[config.mk]
export PLATFORM = ihp-sg13g2
export DESIGN_NAME = npu_dma_copy_engine_flat
export DESIGN_NICKNAME = d
export VERILOG_FILES = /design/src/rtl/npu_dma_copy_engine_if.sv /design/src/rtl/npu_dma_copy_engine.sv /design/src/flat_wrapper.sv
export SDC_FILE = /design/constraint.sdc
export NUM_CORES = 2
export LEC_CHECK = 0
export BUFFER_PORTS_ARGS = -buffer_cell sg13g2_buf_1
export CORE_MARGIN = 25
export CORE_UTILIZATION = 28
export CTS_CLUSTER_DIAMETER = 120
export DETAILED_ROUTE_END_ITERATION = 7
export HOLD_SLACK_MARGIN = 0.02
export PLACE_DENSITY = 0.48
export SLEW_MARGIN = 20
export SYNTH_ARGS = -nofsm -noshare
export SYNTH_HDL_FRONTEND = slang
export SYNTH_SLANG_ARGS = --single-unit
[constraint.sdc]
create_clock -name clk -period 5.1 [get_ports clk]
set_input_delay 0.255 -clock clk [delete_from_list [all_inputs] [get_ports clk]]
set_output_delay 0.255 -clock clk [all_outputs]
set_load 0.01 [all_outputs]
[src/rtl/npu_dma_copy_engine_if.sv]
// rtl/npu_dma_copy_engine_if.sv - AXI4 master bundle between the DMA copy engine and memory
interface npu_dma_copy_engine_if #(
  parameter int DATA_W = 256
);
  logic              m_axi_arvalid;
  logic              m_axi_arready;
  logic [63:0]       m_axi_araddr;
  logic [7:0]        m_axi_arlen;
  logic [2:0]        m_axi_arsize;
  logic              m_axi_rvalid;
  logic              m_axi_rready;
  logic [DATA_W-1:0] m_axi_rdata;
  logic              m_axi_rlast;
  logic              m_axi_awvalid;
  logic              m_axi_awready;
  logic [63:0]       m_axi_awaddr;
  logic [7:0]        m_axi_awlen;
  logic [2:0]        m_axi_awsize;
  logic              m_axi_wvalid;
  logic              m_axi_wready;
  logic [DATA_W-1:0] m_axi_wdata;
  logic [DATA_W/8-1:0] m_axi_wstrb;
  logic              m_axi_wlast;
  logic              m_axi_bvalid;
  logic              m_axi_bready;

  modport master (
    output m_axi_arvalid, m_axi_araddr, m_axi_arlen, m_axi_arsize,
    input  m_axi_arready,
    input  m_axi_rvalid, m_axi_rdata, m_axi_rlast,
    output m_axi_rready,
    output m_axi_awvalid, m_axi_awaddr, m_axi_awlen, m_axi_awsize,
    input  m_axi_awready,
    output m_axi_wvalid, m_axi_wdata, m_axi_wstrb, m_axi_wlast,
    input  m_axi_wready,
    input  m_axi_bvalid,
    output m_axi_bready
  );

  modport slave (
    input  m_axi_arvalid, m_axi_araddr, m_axi_arlen, m_axi_arsize,
    output m_axi_arready,
    output m_axi_rvalid, m_axi_rdata, m_axi_rlast,
    input  m_axi_rready,
    input  m_axi_awvalid, m_axi_awaddr, m_axi_awlen, m_axi_awsize,
    output m_axi_awready,
    input  m_axi_wvalid, m_axi_wdata, m_axi_wstrb, m_axi_wlast,
    output m_axi_wready,
    output m_axi_bvalid,
    input  m_axi_bready
  );
endinterface

[src/rtl/npu_dma_copy_engine.sv]
// rtl/npu_dma_copy_engine.sv - store-and-forward AXI4 copy engine for the NPU DMA port
// Optional NPU_DMA_4K_SPLIT_EN keeps every burst inside one 4 KB page on src and dst.
module npu_dma_copy_engine #(
  parameter int MAX_BURST = 16,
  parameter int DATA_W    = 256
) (
  input  logic        clk,
  input  logic        rst_n,
  input  logic        dma_req_valid,
  output logic        dma_req_ready,
  input  logic [63:0] dma_req_src,
  input  logic [63:0] dma_req_dst,
  input  logic [31:0] dma_req_bytes,
  output logic        dma_resp_done,
  output logic        busy,
  npu_dma_copy_engine_if.master axi
);
  localparam int IDX_W = (MAX_BURST > 1) ? $clog2(MAX_BURST) : 1;
  localparam logic [IDX_W-1:0] IDX_ONE = 1;

  typedef enum logic [2:0] {S_IDLE, S_AR, S_R, S_AW, S_W, S_B, S_DONE} state_t;

  state_t            state_q, state_d;
  logic              out_en_q;
  logic [63:0]       src_q, dst_q;
  logic [27:0]       rem_q;
  logic [4:0]        tail_q;
  logic [IDX_W-1:0]  idx_q;
  logic [8:0]        lim, chunk;
  logic              last_beat, final_chunk;
  logic [DATA_W-1:0] beat_buf [MAX_BURST];

`ifdef NPU_DMA_4K_SPLIT_EN
  logic [8:0] src_room, dst_room;
`endif

  always_comb begin
    lim = 9'(MAX_BURST);
`ifdef NPU_DMA_4K_SPLIT_EN
    src_room = 9'd128 - {2'b00, src_q[11:5]};
    dst_room = 9'd128 - {2'b00, dst_q[11:5]};
    if (src_room < lim) lim = src_room;
    if (dst_room < lim) lim = dst_room;
`endif
    chunk = (rem_q < {19'd0, lim}) ? rem_q[8:0] : lim;
  end

  assign last_beat   = ({{(9-IDX_W){1'b0}}, idx_q} == (chunk - 9'd1));
  assign final_chunk = (rem_q == {19'd0, chunk});

  always_ff @(posedge clk or negedge rst_n) begin
    if (!rst_n) state_q <= S_IDLE;
    else        state_q <= state_d;
  end

  // Payloads are forced to zero outside their channel state so reset leaves every output low.
  always_comb begin
    state_d           = state_q;
    dma_req_ready     = 1'b0;
    dma_resp_done     = 1'b0;
    busy              = (state_q != S_IDLE);
    axi.m_axi_arvalid = 1'b0;
    axi.m_axi_araddr  = '0;
    axi.m_axi_arlen   = '0;
    axi.m_axi_arsize  = '0;
    axi.m_axi_rready  = 1'b0;
    axi.m_axi_awvalid = 1'b0;
    axi.m_axi_awaddr  = '0;
    axi.m_axi_awlen   = '0;
    axi.m_axi_awsize  = '0;
    axi.m_axi_wvalid  = 1'b0;
    axi.m_axi_wdata   = '0;
    axi.m_axi_wstrb   = '0;
    axi.m_axi_wlast   = 1'b0;
    axi.m_axi_bready  = 1'b0;
    case (state_q)
      S_IDLE: begin
        dma_req_ready = out_en_q;
        if (dma_req_valid && out_en_q)
          state_d = (dma_req_bytes == 32'd0) ? S_DONE : S_AR;
      end
      S_AR: begin
        axi.m_axi_arvalid = 1'b1;
        axi.m_axi_araddr  = src_q;
        axi.m_axi_arlen   = 8'(chunk - 9'd1);
        axi.m_axi_arsize  = 3'd5;
        if (axi.m_axi_arready) state_d = S_R;
      end
      S_R: begin
        axi.m_axi_rready = 1'b1;
        if (axi.m_axi_rvalid && last_beat) state_d = S_AW;
      end
      S_AW: begin
        axi.m_axi_awvalid = 1'b1;
        axi.m_axi_awaddr  = dst_q;
        axi.m_axi_awlen   = 8'(chunk - 9'd1);
        axi.m_axi_awsize  = 3'd5;
        if (axi.m_axi_awready) state_d = S_W;
      end
      S_W: begin
        axi.m_axi_wvalid = 1'b1;
        axi.m_axi_wdata  = beat_buf[idx_q];
        axi.m_axi_wlast  = last_beat;
        axi.m_axi_wstrb  = (final_chunk && last_beat && tail_q != 5'd0) ?
                           ((32'h1 << tail_q) - 32'h1) : '1;
        if (axi.m_axi_wready && last_beat) state_d = S_B;
      end
      S_B: begin
        axi.m_axi_bready = 1'b1;
        if (axi.m_axi_bvalid) state_d = final_chunk ? S_DONE : S_AR;
      end
      S_DONE: begin
        dma_resp_done = 1'b1;
        state_d       = S_IDLE;
      end
      default: state_d = S_IDLE;
    endcase
  end

  // out_en_q holds dma_req_ready low until the first edge after reset release.
  always_ff @(posedge clk or negedge rst_n) begin
    if (!rst_n) begin
      out_en_q <= 1'b0;
      src_q    <= '0;
      dst_q    <= '0;
      rem_q    <= '0;
      tail_q   <= '0;
      idx_q    <= '0;
    end else begin
      out_en_q <= 1'b1;
      case (state_q)
        S_IDLE: begin
          if (dma_req_valid && out_en_q) begin
            src_q  <= {dma_req_src[63:5], 5'd0};
            dst_q  <= {dma_req_dst[63:5], 5'd0};
            rem_q  <= {1'b0, dma_req_bytes[31:5]} + {27'd0, |dma_req_bytes[4:0]};
            tail_q <= dma_req_bytes[4:0];
            idx_q  <= '0;
          end
        end
        S_R: if (axi.m_axi_rvalid) idx_q <= last_beat ? '0 : idx_q + IDX_ONE;
        S_W: if (axi.m_axi_wready) idx_q <= last_beat ? '0 : idx_q + IDX_ONE;
        S_B: begin
          if (axi.m_axi_bvalid) begin
            src_q <= src_q + {50'd0, chunk, 5'd0};
            dst_q <= dst_q + {50'd0, chunk, 5'd0};
            rem_q <= rem_q - {19'd0, chunk};
          end
        end
        default: ;
      endcase
    end
  end

  always_ff @(posedge clk) begin
    if (state_q == S_R && axi.m_axi_rvalid) beat_buf[idx_q] <= axi.m_axi_rdata;
  end
endmodule

[src/flat_wrapper.sv]
// flat-port wrapper written by rule: the top's interface ports become plain ports
module npu_dma_copy_engine_flat 
#(
  parameter int MAX_BURST = 16,
  parameter int DATA_W    = 256
)
  (clk, rst_n, dma_req_valid, dma_req_ready, dma_req_src, dma_req_dst, dma_req_bytes, dma_resp_done, busy, axi_m_axi_arvalid, axi_m_axi_araddr, axi_m_axi_arlen, axi_m_axi_arsize, axi_m_axi_arready, axi_m_axi_rvalid, axi_m_axi_rdata, axi_m_axi_rlast, axi_m_axi_rready, axi_m_axi_awvalid, axi_m_axi_awaddr, axi_m_axi_awlen, axi_m_axi_awsize, axi_m_axi_awready, axi_m_axi_wvalid, axi_m_axi_wdata, axi_m_axi_wstrb, axi_m_axi_wlast, axi_m_axi_wready, axi_m_axi_bvalid, axi_m_axi_bready);
  npu_dma_copy_engine_if #(.DATA_W(DATA_W)) axi_i ();
  input  logic clk;
  input  logic rst_n;
  input  logic dma_req_valid;
  output logic dma_req_ready;
  input  logic [63:0] dma_req_src;
  input  logic [63:0] dma_req_dst;
  input  logic [31:0] dma_req_bytes;
  output logic dma_resp_done;
  output logic busy;
  output wire logic [$bits(axi_i.m_axi_arvalid)-1:0] axi_m_axi_arvalid;
  output wire logic [$bits(axi_i.m_axi_araddr)-1:0] axi_m_axi_araddr;
  output wire logic [$bits(axi_i.m_axi_arlen)-1:0] axi_m_axi_arlen;
  output wire logic [$bits(axi_i.m_axi_arsize)-1:0] axi_m_axi_arsize;
  input wire logic [$bits(axi_i.m_axi_arready)-1:0] axi_m_axi_arready;
  input wire logic [$bits(axi_i.m_axi_rvalid)-1:0] axi_m_axi_rvalid;
  input wire logic [$bits(axi_i.m_axi_rdata)-1:0] axi_m_axi_rdata;
  input wire logic [$bits(axi_i.m_axi_rlast)-1:0] axi_m_axi_rlast;
  output wire logic [$bits(axi_i.m_axi_rready)-1:0] axi_m_axi_rready;
  output wire logic [$bits(axi_i.m_axi_awvalid)-1:0] axi_m_axi_awvalid;
  output wire logic [$bits(axi_i.m_axi_awaddr)-1:0] axi_m_axi_awaddr;
  output wire logic [$bits(axi_i.m_axi_awlen)-1:0] axi_m_axi_awlen;
  output wire logic [$bits(axi_i.m_axi_awsize)-1:0] axi_m_axi_awsize;
  input wire logic [$bits(axi_i.m_axi_awready)-1:0] axi_m_axi_awready;
  output wire logic [$bits(axi_i.m_axi_wvalid)-1:0] axi_m_axi_wvalid;
  output wire logic [$bits(axi_i.m_axi_wdata)-1:0] axi_m_axi_wdata;
  output wire logic [$bits(axi_i.m_axi_wstrb)-1:0] axi_m_axi_wstrb;
  output wire logic [$bits(axi_i.m_axi_wlast)-1:0] axi_m_axi_wlast;
  input wire logic [$bits(axi_i.m_axi_wready)-1:0] axi_m_axi_wready;
  input wire logic [$bits(axi_i.m_axi_bvalid)-1:0] axi_m_axi_bvalid;
  output wire logic [$bits(axi_i.m_axi_bready)-1:0] axi_m_axi_bready;
  assign axi_m_axi_arvalid = axi_i.m_axi_arvalid;
  assign axi_m_axi_araddr = axi_i.m_axi_araddr;
  assign axi_m_axi_arlen = axi_i.m_axi_arlen;
  assign axi_m_axi_arsize = axi_i.m_axi_arsize;
  assign axi_i.m_axi_arready = axi_m_axi_arready;
  assign axi_i.m_axi_rvalid = axi_m_axi_rvalid;
  assign axi_i.m_axi_rdata = axi_m_axi_rdata;
  assign axi_i.m_axi_rlast = axi_m_axi_rlast;
  assign axi_m_axi_rready = axi_i.m_axi_rready;
  assign axi_m_axi_awvalid = axi_i.m_axi_awvalid;
  assign axi_m_axi_awaddr = axi_i.m_axi_awaddr;
  assign axi_m_axi_awlen = axi_i.m_axi_awlen;
  assign axi_m_axi_awsize = axi_i.m_axi_awsize;
  assign axi_i.m_axi_awready = axi_m_axi_awready;
  assign axi_m_axi_wvalid = axi_i.m_axi_wvalid;
  assign axi_m_axi_wdata = axi_i.m_axi_wdata;
  assign axi_m_axi_wstrb = axi_i.m_axi_wstrb;
  assign axi_m_axi_wlast = axi_i.m_axi_wlast;
  assign axi_i.m_axi_wready = axi_m_axi_wready;
  assign axi_i.m_axi_bvalid = axi_m_axi_bvalid;
  assign axi_m_axi_bready = axi_i.m_axi_bready;
  npu_dma_copy_engine #(.MAX_BURST(MAX_BURST), .DATA_W(DATA_W)) u_core (.clk(clk), .rst_n(rst_n), .dma_req_valid(dma_req_valid), .dma_req_ready(dma_req_ready), .dma_req_src(dma_req_src), .dma_req_dst(dma_req_dst), .dma_req_bytes(dma_req_bytes), .dma_resp_done(dma_resp_done), .busy(busy), .axi(axi_i));
endmodule
[ihp-sg13g2_excerpts/config.mk]
# From ihp-sg13g2/config.mk (excerpt)
# A value set with ?= is a default, which the design's own settings replace.
export DONT_USE_CELLS += \
sg13g2_lgcp_1 \
sg13g2_sighold \
sg13g2_slgcp_1 \
sg13g2_dfrbp_2
export CORE_MARGIN ?= 17.5
export PLACE_DENSITY ?= 0.65
export MIN_ROUTING_LAYER    ?= Metal2
export MAX_ROUTING_LAYER    ?= Metal5
[ihp-sg13g2_excerpts/tech.lef]
# From ihp-sg13g2/lef/sg13g2_tech.lef (excerpt)
LAYER Metal2
  TYPE ROUTING ;
  DIRECTION VERTICAL ;
  PITCH 0.48 ;
  WIDTH 0.20 ;
END Metal2
LAYER Metal3
  TYPE ROUTING ;
  DIRECTION HORIZONTAL ;
  PITCH 0.42 ;
  WIDTH 0.20 ;
END Metal3
LAYER Metal4
  TYPE ROUTING ;
  DIRECTION VERTICAL ;
  PITCH 0.48 ;
  WIDTH 0.20 ;
END Metal4
LAYER Metal5
  TYPE ROUTING ;
  DIRECTION HORIZONTAL ;
  PITCH 0.42 ;
  WIDTH 0.20 ;
END Metal5
# From ihp-sg13g2/lef/sg13g2_stdcell.lef (excerpt)
SITE CoreSite
  CLASS CORE ;
  SIZE 0.48 BY 3.78 ;
END CoreSite
[ihp-sg13g2_excerpts/setRC.tcl]
# From ihp-sg13g2/setRC.tcl (excerpt)
# Resistance in kohm and capacitance in pF, per um of wire. Final timing uses extracted values instead.
set_layer_rc -layer Metal2 -resistance 2.53519E-03 -capacitance 1.69121E-04
set_layer_rc -layer Metal3 -resistance 1.54329E-03 -capacitance 1.82832E-04
set_layer_rc -layer Metal4 -resistance 6.31424E-04 -capacitance 1.66454E-04
set_layer_rc -layer Metal5 -resistance 6.84051E-04 -capacitance 8.57431E-05
set_wire_rc -signal -resistance 2.07259E-03 -capacitance 1.73072E-04
set_wire_rc -clock -resistance 2.48603E-03 -capacitance 1.44812E-04
[ihp-sg13g2_excerpts/cells.lib]
/* An excerpt, not the whole library; the values are those that the flow read. It holds, for a
   selection of cell families, the type with the most instances after synthesis. Some cells of the
   worst setup path after synthesis are included. Delay tables are given for some arcs of that path,
   cut to the rows and columns near its slews and loads. Everything else is left out. */
/* ihp-sg13g2/lib/sg13g2_stdcell_typ_1p20V_25C.lib */
library (sg13g2_stdcell_typ_1p20V_25C) {
  delay_model : table_lookup;
  capacitive_load_unit (1,pf);
  leakage_power_unit : "1pW";
  time_unit : "1ns";
  voltage_unit : "1V";
  nom_temperature : 25;
  nom_voltage : 1.2;
  operating_conditions (sg13g2_stdcell_typ_1p20V_25C) {
    process : 1;
    temperature : 25;
    voltage : 1.2;
  }
  lu_table_template (TIMING_DELAY_7x7ds1) {
    variable_1 : input_net_transition;
    variable_2 : total_output_net_capacitance;
  }
  cell (sg13g2_a21oi_2) {
    area : 14.5152;
    pin (Y) {
      direction : "output";
      function : "!((A1*A2)+B1)";
      timing () {
        related_pin : "A1";
        timing_sense : negative_unate;
        timing_type : combinational;
        cell_fall (TIMING_DELAY_7x7ds1) {
          index_1 ("0.0186, 0.0966, 0.174");
          index_2 ("0.001, 0.0468, 0.078");
          values ( \
            "0.0360945, 0.133629, 0.197825", \
            "0.0637239, 0.17566, 0.240317", \
            "0.0806653, 0.212489, 0.280869" \
          );
        }
      }
    }
    pin (A1) {
      direction : "input";
      capacitance : 0.00581304;
      rise_capacitance : 0.00575811;
      fall_capacitance : 0.00586796;
    }
    pin (A2) {
      direction : "input";
      capacitance : 0.00608028;
      rise_capacitance : 0.00617136;
      fall_capacitance : 0.0059892;
    }
    pin (B1) {
      direction : "input";
      capacitance : 0.00564011;
      rise_capacitance : 0.00578165;
      fall_capacitance : 0.00549856;
    }
  }
  cell (sg13g2_buf_1) {
    area : 7.2576;
    cell_leakage_power : 110.317;
    pin (X) {
      direction : "output";
      function : "A";
    }
    pin (A) {
      direction : "input";
      capacitance : 0.00226339;
      rise_capacitance : 0.00229273;
      fall_capacitance : 0.00223405;
    }
  }
  cell (sg13g2_buf_4) {
    area : 14.5152;
    pin (X) {
      direction : "output";
      function : "A";
      timing () {
        related_pin : "A";
        timing_sense : positive_unate;
        timing_type : combinational;
        cell_fall (TIMING_DELAY_7x7ds1) {
          index_1 ("0.0186, 0.0966, 0.174");
          index_2 ("0.001, 0.0936");
          values ( \
            "0.0624446, 0.126646", \
            "0.0998451, 0.165055", \
            "0.124525, 0.191821" \
          );
        }
      }
    }
    pin (A) {
      direction : "input";
      capacitance : 0.00370215;
      rise_capacitance : 0.0038592;
      fall_capacitance : 0.00354511;
    }
  }
  cell (sg13g2_dfrbpq_1) {
    area : 48.9888;
    cell_leakage_power : 510.516;
    pin (Q) {
      direction : "output";
      function : "IQ";
    }
    pin (CLK) {
      direction : "input";
      capacitance : 0.00276968;
      rise_capacitance : 0.00296935;
      fall_capacitance : 0.00253673;
    }
    pin (D) {
      direction : "input";
      capacitance : 0.00141962;
      rise_capacitance : 0.00140953;
      fall_capacitance : 0.00142972;
    }
    pin (RESET_B) {
      direction : "input";
      capacitance : 0.00508666;
      rise_capacitance : 0.00509659;
      fall_capacitance : 0.00507838;
    }
    ff (IQ,IQN) {
      clear : "RESET_B'";
      clocked_on : "CLK";
      next_state : "D";
    }
  }
  cell (sg13g2_mux2_1) {
    area : 18.144;
    cell_leakage_power : 246.339;
    pin (X) {
      direction : "output";
      function : "(!S*A0)+(S*A1)";
    }
    pin (A0) {
      direction : "input";
      capacitance : 0.00278055;
      rise_capacitance : 0.00282301;
      fall_capacitance : 0.00273808;
    }
    pin (A1) {
      direction : "input";
      capacitance : 0.00288461;
      rise_capacitance : 0.0029269;
      fall_capacitance : 0.00284232;
    }
    pin (S) {
      direction : "input";
      capacitance : 0.00505031;
      rise_capacitance : 0.00509659;
      fall_capacitance : 0.00500403;
    }
  }
  cell (sg13g2_nor2b_2) {
    area : 12.7008;
    pin (Y) {
      direction : "output";
      function : "!(A+!B_N)";
      timing () {
        related_pin : "B_N";
        timing_sense : positive_unate;
        timing_type : combinational;
        cell_rise (TIMING_DELAY_7x7ds1) {
          index_1 ("0.0186, 0.0966, 0.174");
          index_2 ("0.001, 0.0468, 0.078");
          values ( \
            "0.0785573, 0.213982, 0.30378", \
            "0.116584, 0.252127, 0.34221", \
            "0.14183, 0.278166, 0.368214" \
          );
        }
      }
    }
    pin (A) {
      direction : "input";
      capacitance : 0.00567165;
      rise_capacitance : 0.00582798;
      fall_capacitance : 0.00551533;
    }
    pin (B_N) {
      direction : "input";
      capacitance : 0.00268047;
      rise_capacitance : 0.00272502;
      fall_capacitance : 0.00263592;
    }
  }
  cell (sg13g2_or4_1) {
    area : 14.5152;
    pin (X) {
      direction : "output";
      function : "(A+B+C+D)";
      timing () {
        related_pin : "B";
        timing_sense : positive_unate;
        timing_type : combinational;
        cell_fall (TIMING_DELAY_7x7ds1) {
          index_1 ("0.0186, 0.0966, 0.174");
          index_2 ("0.001, 0.0234");
          values ( \
            "0.181325, 0.268258", \
            "0.207851, 0.294941", \
            "0.227657, 0.315357" \
          );
        }
      }
    }
    pin (A) {
      direction : "input";
      capacitance : 0.00258785;
      rise_capacitance : 0.00260102;
      fall_capacitance : 0.00257468;
    }
    pin (B) {
      direction : "input";
      capacitance : 0.00249715;
      rise_capacitance : 0.00253225;
      fall_capacitance : 0.00246206;
    }
    pin (C) {
      direction : "input";
      capacitance : 0.00246439;
      rise_capacitance : 0.00251537;
      fall_capacitance : 0.00241342;
    }
    pin (D) {
      direction : "input";
      capacitance : 0.00238229;
      rise_capacitance : 0.00248657;
      fall_capacitance : 0.00227801;
    }
  }
}
## After elaboration in Yosys (flattened, before gate mapping)

Memories as Yosys holds them, arrays and structs flattened.
Index checks and enable logic that the tools add are counted.

- Register bits: 169
- Bits in writable memories: 4,096
- Input port bits: 425
- Output and inout bits: 447
- Logic and storage cells: 93
- Memories kept: 1

- $add $sub $neg: 7
- Magnitude comparators: 1
- Eq/ne operators: 16
- Shift operators: 1
- Multiplexer cells: 43
- Reductions and logical operators: 17

Memories:

| memory | depth | bits a word | rd ports | clocked after memory_dff | wr ports | line | RTL |
|---|---|---|---|---|---|---|---|
| u_core.beat_buf | 16 | 256 | 1 | 0 | 1 | npu_dma_copy_engine.sv:31 | `logic [DATA_W-1:0] beat_buf [MAX_BURST];` |

Operators with widths:

| cell | count |
|---|---|
| 64-bit 2-to-1 mux | 6 |
| 256-bit 2-to-1 mux | 1 |
| 64-bit case mux with 2 select lines | 2 |
| 64-bit by 14-bit adder with 64-bit output | 2 |
| 32-bit 2-to-1 mux | 2 |
| 28-bit 2-to-1 mux | 2 |
| 28-bit case mux with 2 select lines | 1 |
| 32-bit zero test | 1 |
| 1-bit by 5-bit left shift with 32-bit output (first input constant) | 1 |
| 32-bit by 1-bit subtractor with 32-bit output (second input constant) | 1 |
| 3-bit 2-to-1 mux | 10 |
| 27-bit by 1-bit adder with 28-bit output | 1 |
| 28-bit by 9-bit == test with 1-bit output | 1 |
| 28-bit by 5-bit < comparator with 1-bit output (second input constant) | 1 |
| 28-bit by 9-bit subtractor with 28-bit output | 1 |
| 3-bit case mux with 6 select lines | 1 |
| 4-bit 2-to-1 mux | 4 |
| 8-bit 2-to-1 mux | 2 |
| 4-bit case mux with 3 select lines | 1 |
| 1-bit 2-to-1 mux | 10 |
| 2-bit inequality test (second input constant) | 5 |
| 3-bit == test (second input constant) | 3 |
| 4-bit by 9-bit == test with 1-bit output | 1 |
| 9-bit 2-to-1 mux | 1 |
| other kinds (15) | 24 |

## Depth between registers and ports, before layout

- Word-level depth: 8
- Mapped depth: 15
- Depth with buffers taken out: 8

## Least setup slack after synthesis

No wires, ideal clock.

- Path type: register -> output
- From: register u_core.rem_q[6]
- To: output axi_m_axi_wstrb[17]
- Arrival time: 1.644 ns
- Data required time: 4.845 ns
- Slack: 3.201 ns
- Cell stages (with the launch flop): 15
- Path buffers: 7
- Cells stage by stage: dfrbpq_1 > buf_8 > or4_1 > buf_8 > nor3_2 > nand3_1 > buf_4 > a21o_1 > buf_4 > a221oi_1 > buf_8 > nor2b_2 > buf_8 > buf_16 > a21oi_2

- Longest elaborated chain between the ends: 8
- Elaborated cells between the ends (all ways): 9
- Those cells by class: add/sub (1); order compare (1); eq/ne (2); mux (3); reduce/logical (2)

Ends and longest elaborated chain:

| element | line | RTL |
|---|---|---|
| start: declaration | npu_dma_copy_engine.sv:26 | `logic [27:0] rem_q;` |
| start signal: assignment | npu_dma_copy_engine.sv:136 | `rem_q <= {1'b0, dma_req_bytes[31:5]} + {27'd0, \|dma_req_bytes[4:0]};` |
| start signal: assignment | npu_dma_copy_engine.sv:147 | `rem_q <= rem_q - {19'd0, chunk};` |
| 28-bit by 5-bit < comparator with 1-bit output | npu_dma_copy_engine.sv:45 | `chunk = (rem_q < {19'd0, lim}) ? rem_q[8:0] : lim;` |
| 9-bit 2-to-1 mux | npu_dma_copy_engine.sv:45 |  |
| 9-bit by 1-bit subtractor with 9-bit output | npu_dma_copy_engine.sv:48 | `assign last_beat = ({{(9-IDX_W){1'b0}}, idx_q} == (chunk - 9'd1));` |
| 4-bit by 9-bit == test with 1-bit output | npu_dma_copy_engine.sv:48 |  |
| 1-bit logical AND * (2 in a row) | npu_dma_copy_engine.sv:104 | `axi.m_axi_wstrb = (final_chunk && last_beat && tail_q != 5'd0) ?` |
| 32-bit 2-to-1 mux * | npu_dma_copy_engine.sv:104 |  |
| 32-bit 2-to-1 mux * | npu_dma_copy_engine.sv:76 | `case (state_q)` |
| end: declaration | flat_wrapper.sv:34 | `output wire logic [$bits(axi_i.m_axi_wstrb)-1:0] axi_m_axi_wstrb;` |

Mark *: on every way between the ends. The rest lies on a longest branch, timed or not.

## Final worst setup path

- From: register u_core.idx_q[1]
- To: output axi_m_axi_wdata[37]

- Longest elaborated chain between the ends: 2

Ends and longest elaborated chain:

| element | line | RTL |
|---|---|---|
| start: declaration | npu_dma_copy_engine.sv:28 | `logic [IDX_W-1:0] idx_q;` |
| start signal: assignment | npu_dma_copy_engine.sv:141 | `S_R: if (axi.m_axi_rvalid) idx_q <= last_beat ? '0 : idx_q + IDX_ONE;` |
| start signal: assignment | npu_dma_copy_engine.sv:142 | `S_W: if (axi.m_axi_wready) idx_q <= last_beat ? '0 : idx_q + IDX_ONE;` |
| memory 16 x 256 bit | n/a |  |
| 256-bit 2-to-1 mux | npu_dma_copy_engine.sv:76 |  |
| end: declaration | flat_wrapper.sv:33 | `output wire logic [$bits(axi_i.m_axi_wdata)-1:0] axi_m_axi_wdata;` |

No other way between the ends.

## Cells and area after synthesis, for the excerpt's cell types

Cells by type:

| cell type | count | total area (sq um) |
|---|---|---|
| dfrbpq_1 | 4,255 | 208,447.3 |
| mux2_1 | 4,104 | 74,463.0 |
| buf_1 | 983 | 7,134.2 |
| buf_4 | 308 | 4,470.7 |
| or4_1 | 23 | 333.8 |
| a21oi_2 | 12 | 174.2 |
| nor2b_2 | 3 | 38.1 |
| other types (33) | 3,418 | 70,716.4 |
| total | 13,106 | 365,777.7 |

## Slew, load and delay along the worst setup path after synthesis

No wires, ideal clock.

- Path type: register -> output
- Launch clock arrival: 0.0000 ns

Arcs:

| cell type | timing arc | edge in and out | input transition (ns) | load (pF) | cell delay (ns) | output arrival (ns) |
|---|---|---|---|---|---|---|
| dfrbpq_1 | CLK -> Q | rise -> fall | 0.0000 | 0.0084 | 0.1635 | 0.1635 |
| buf_8 | A -> X | fall -> fall | 0.0358 | 0.0114 | 0.0749 | 0.2384 |
| or4_1 | B -> X | fall -> fall | 0.0206 | 0.0084 | 0.2108 | 0.4492 |
| buf_8 | A -> X | fall -> fall | 0.0594 | 0.0252 | 0.0911 | 0.5403 |
| nor3_2 | C -> Y | fall -> rise | 0.0264 | 0.0095 | 0.0873 | 0.6275 |
| nand3_1 | C -> Y | rise -> fall | 0.0961 | 0.0036 | 0.0987 | 0.7263 |
| buf_4 | A -> X | fall -> fall | 0.0672 | 0.0226 | 0.1009 | 0.8272 |
| a21o_1 | B1 -> X | fall -> fall | 0.0336 | 0.0036 | 0.1037 | 0.9309 |
| buf_4 | A -> X | fall -> fall | 0.0294 | 0.0089 | 0.0731 | 1.0040 |
| a221oi_1 | A2 -> Y | fall -> rise | 0.0225 | 0.0087 | 0.1889 | 1.1929 |
| buf_8 | A -> X | rise -> rise | 0.1785 | 0.0221 | 0.1279 | 1.3208 |
| nor2b_2 | B_N -> Y | rise -> rise | 0.0321 | 0.0087 | 0.1080 | 1.4288 |
| buf_8 | A -> X | rise -> rise | 0.0560 | 0.0262 | 0.0839 | 1.5127 |
| buf_16 | A -> X | rise -> rise | 0.0282 | 0.0576 | 0.0718 | 1.5845 |
| a21oi_2 | A1 -> Y | rise -> fall | 0.0286 | 0.0100 | 0.0592 | 1.6437 |

- Arrival time: 1.6437 ns
- Data required time: 4.8450 ns
- Slack: 3.2013 ns

==> flow_metrics.py <==
metrics = {
    "route": {
        "routed_wl_mm": 851.2,
        "vias": 119143,
        "drc_errors": 0,
        "firstDrtPassIters": 5,
        "avgViaCountPerCell": 5.971,
        "drt_first_iter_violations": 4726,
        "detail-route-antenna-nets": 0,
        "avgRoutedWirePerCell_um": 42.66,
    },
    "status": {
        "violations": "max-fanout violations",
        "status": "finished, violations left",
    },
    "worst_setup_path": {
        "worstSetupPathType": "register to output pin",
        "crit_fanout": 8,
        "cp-start-kind": "register",
        "rrSetupSlack_ps": 1650,
        "reg2reg_depth": 13,
        "reg2reg_to": "u_core.state_q[2]",
        "r2r-start": "u_core.state_q[2]",
        "critPathRequiredTime_ps": 4850,
        "cp-end-kind": "output pin",
        "critPathArrivalTime_ps": 3490,
    },
    "clocking": {
        "tritoncts": "built",
        "clock-root-buffer": "buf_16",
        "cts_buffers": 734,
        "clockBufferDepth": 5,
        "clk_pin_slew_ps": 20,
        "cts_sinks": 4255,
        "insertion_delay_ps": 650,
        "h-tree-depth": 7,
        "cts.repair.resized": 0,
    },
    "finish": {
        "num-nets-final": 20330,
        "syn_to_final_growth_pct": 22.57,
        "mostFrequentLayoutCells": "4255 x dfrbpq_1, 4104 x mux2_1, 4097 x tiehi",
        "stdcell_count": 19955,
        "final_common_cell": "dfrbpq_1",
        "fill_cells": 79079,
        "drive_above_1_share": 0.05100,
        "fin_util": 0.3449,
    },
    "job": {
        "maxCapViolCount": 0,
    },
    "timing": {
        "fin_crit_ps": 3747,
        "slew_headroom": 0.5713,
        "fin_crit_sh": 0.7347,
        "finalClockSkew_ps": 45.91,
        "fin_ws_ps": 1353,
        "finalHoldViolations": 0,
        "drv_fanout": 7,
        "slew_viol_final": 0,
        "tightest_slew_ps": 1075,
        "finalSetupTns_ps": 0,
        "rsz0062_at_grt": "no",
        "fmax_mhz": 266.9,
        "setup_violations": 0,
    },
    "floorplan": {
        "fp.coreArea_sq_um": 1300000,
        "num_rows": 301,
        "ios": 872,
        "tap_cells": 0,
        "die_area_sq_um": 1423000,
        "initial_core_util": 0.2814,
        "die_width_mm": 1.193,
        "dieHeight_mm": 1.193,
    },
    "min_path": {
        "whs_path_depth": 2,
        "holdCritStartpoint": "u_core.rem_q[27]",
        "hold_path_class": "register to register",
        "holdPathEnd": "u_core.rem_q[27]",
    },
    "global_route": {
        "grtUsageTotal": 0.07485,
        "grt_pass1_wl_mm": 1191,
        "grt_pass1_vias": 133207,
        "antenna_found_initial": 80,
        "grt_max_degree": 17,
        "grt_overflow": 0,
    },
    "synth": {
        "synth_area_leader_cell": "dfrbpq_1",
        "synth-seq-cells": 4255,
        "synthesis.instances": 13106,
        "ys_types": 40,
        "ys_warn_count": 1,
        "synthFlopType": "dfrbpq_1",
        "yosysSeqAreaShare": 0.5699,
        "syn_area_per_cell_sq_um": 27.91,
        "synth_top_area_share": 0.5699,
        "synth.area.top_cells": "dfrbpq_1 57%, mux2_1 20%, mux4_1 13%",
        "synth_area_sq_um": 365800,
    },
    "placement": {
        "port_buffers": 848,
        "dp_slack_ps": 1370,
        "place_inst": 18306,
        "gp_congestion": 0.5198,
        "hpwlAfterDp_mm": 632.9,
    },
    "power_and_ir_drop": {
        "irDropWorstVdd_uv": 9119,
        "power_density_nw_per_um2": 273.5,
        "p_leak_nw": 56320,
    },
}
## critical path, stage by stage, from the launching register on
cell and delay [ps]:
dfrbpq_1 280, buf_2 310, buf_2 230, buf_2 230, buf_1 300, buf_1 260
buf_1 300, buf_1 340, mux4_1 210, mux4_1 230, and2_1 100, buf_1 90
## how the worst max path moves through the flow
stage / cells after the start / from / slack (ps) / to
4_1_cts: 11 / u_core.idx_q[1] / 760 / axi_m_axi_wdata[232]
3_5_place_dp: 9 / u_core.state_q[1] / 1370 / u_core.beat_buf[4][204]
3_3_place_gp: 9 / u_core.state_q[1] / 1420 / u_core.beat_buf[4][243]
2_1_floorplan: 14 / u_core.rem_q[6] / 3200 / axi_m_axi_wstrb[17]
6_report: 11 / u_core.idx_q[1] / 1350 / axi_m_axi_wdata[37]
5_1_grt: 11 / u_core.idx_q[1] / 570 / axi_m_axi_wdata[189]
## layer usage
metal	vias to the layer above	track usage	wire length [um]
Metal2	55756	0.1631	421200
Metal3	850	0.1377	423900
Metal1	62454	-	-
Metal4	83	0.0001606	5347
Metal5	-	0	709
## cell usage after synthesis, types with 23 or more instances
master	instances
a21o_1	31
a21oi_1	94
a221oi_1	58
a22oi_1	44
and2_1	386
and3_1	36
and4_1	26
buf_1	983
buf_2	314
buf_4	308
buf_8	116
dfrbpq_1	4255
inv_1	89
mux2_1	4104
mux4_1	1280
nand2_1	119
nand2b_1	36
nand3_1	126
nand3b_1	29
nand4_1	79
nor2_1	176
nor3_1	87
nor4_1	40
o21ai_1	145
or4_1	23
xnor2_1	24
## stage by stage
stage	area, sq um	total power [W]	hold slack (ps)
after floorplan	395600	0.08213	265.7
after global placement	399500	0.09002	285.2
after detailed placement	399500	0.09010	285.8
after CTS	446700	0.1236	20.14
after global routing	448300	0.1275	21.98
final	448300	0.1226	290.6
## repair_timing
| item | in CTS | in global routing |
|---|---|---|
| endpoints found under the hold margin | 4237 | 376 |
| endpoints found under the setup margin | 0 | 0 |
| hold buffers | 770 | 93 |
| setup buffers | 0 | 0 |
## registers in the layout (all words and copies together), names as in the netlist
register,count
u_core.beat_buf,4096
u_core.out_en_q,1
u_core.state_q,3
u_core.src_q,59
u_core.idx_q,4
u_core.dst_q,59
u_core.rem_q,28
u_core.tail_q,5
## logic make-up after synthesis
| group | Yosys count | share of synthesized area |
|---|---|---|
| mux | 5384 | 0.3369 |
| buf+inv | 1817 | 0.04902 |
| simple gates | 1226 | 0.03156 |
| compound gates | 384 | 0.01109 |
| xor+xnor | 38 | 0.001508 |
| other cells | 2 | 0.00003968 |
| flops | 4255 | 0.5699 |
## layout make-up
type | count | area, sq um | area share
Inverter | 89 | 484.4 | 0.001081
Tie cell | 4109 | 29820 | 0.06652
Sequential cell | 4255 | 208400 | 0.4649
Multi-Input combinational cell | 7032 | 139400 | 0.3109
Timing Repair Buffer | 3684 | 35450 | 0.07908
Antenna cell | 14 | 76.20 | 0.0001700
Clock buffer | 763 | 34590 | 0.07715
Clock inverter | 9 | 70.76 | 0.0001578
## where the power goes
group / total (W) / internal (W) / switching, W
Combinational: 0.0270 / 0.0159 / 0.0111
Clock: 0.0329 / 0.0218 / 0.0110
Sequential: 0.0628 / 0.0592 / 0.00359
No activity file was read; power rests on OpenSTA's default activity.
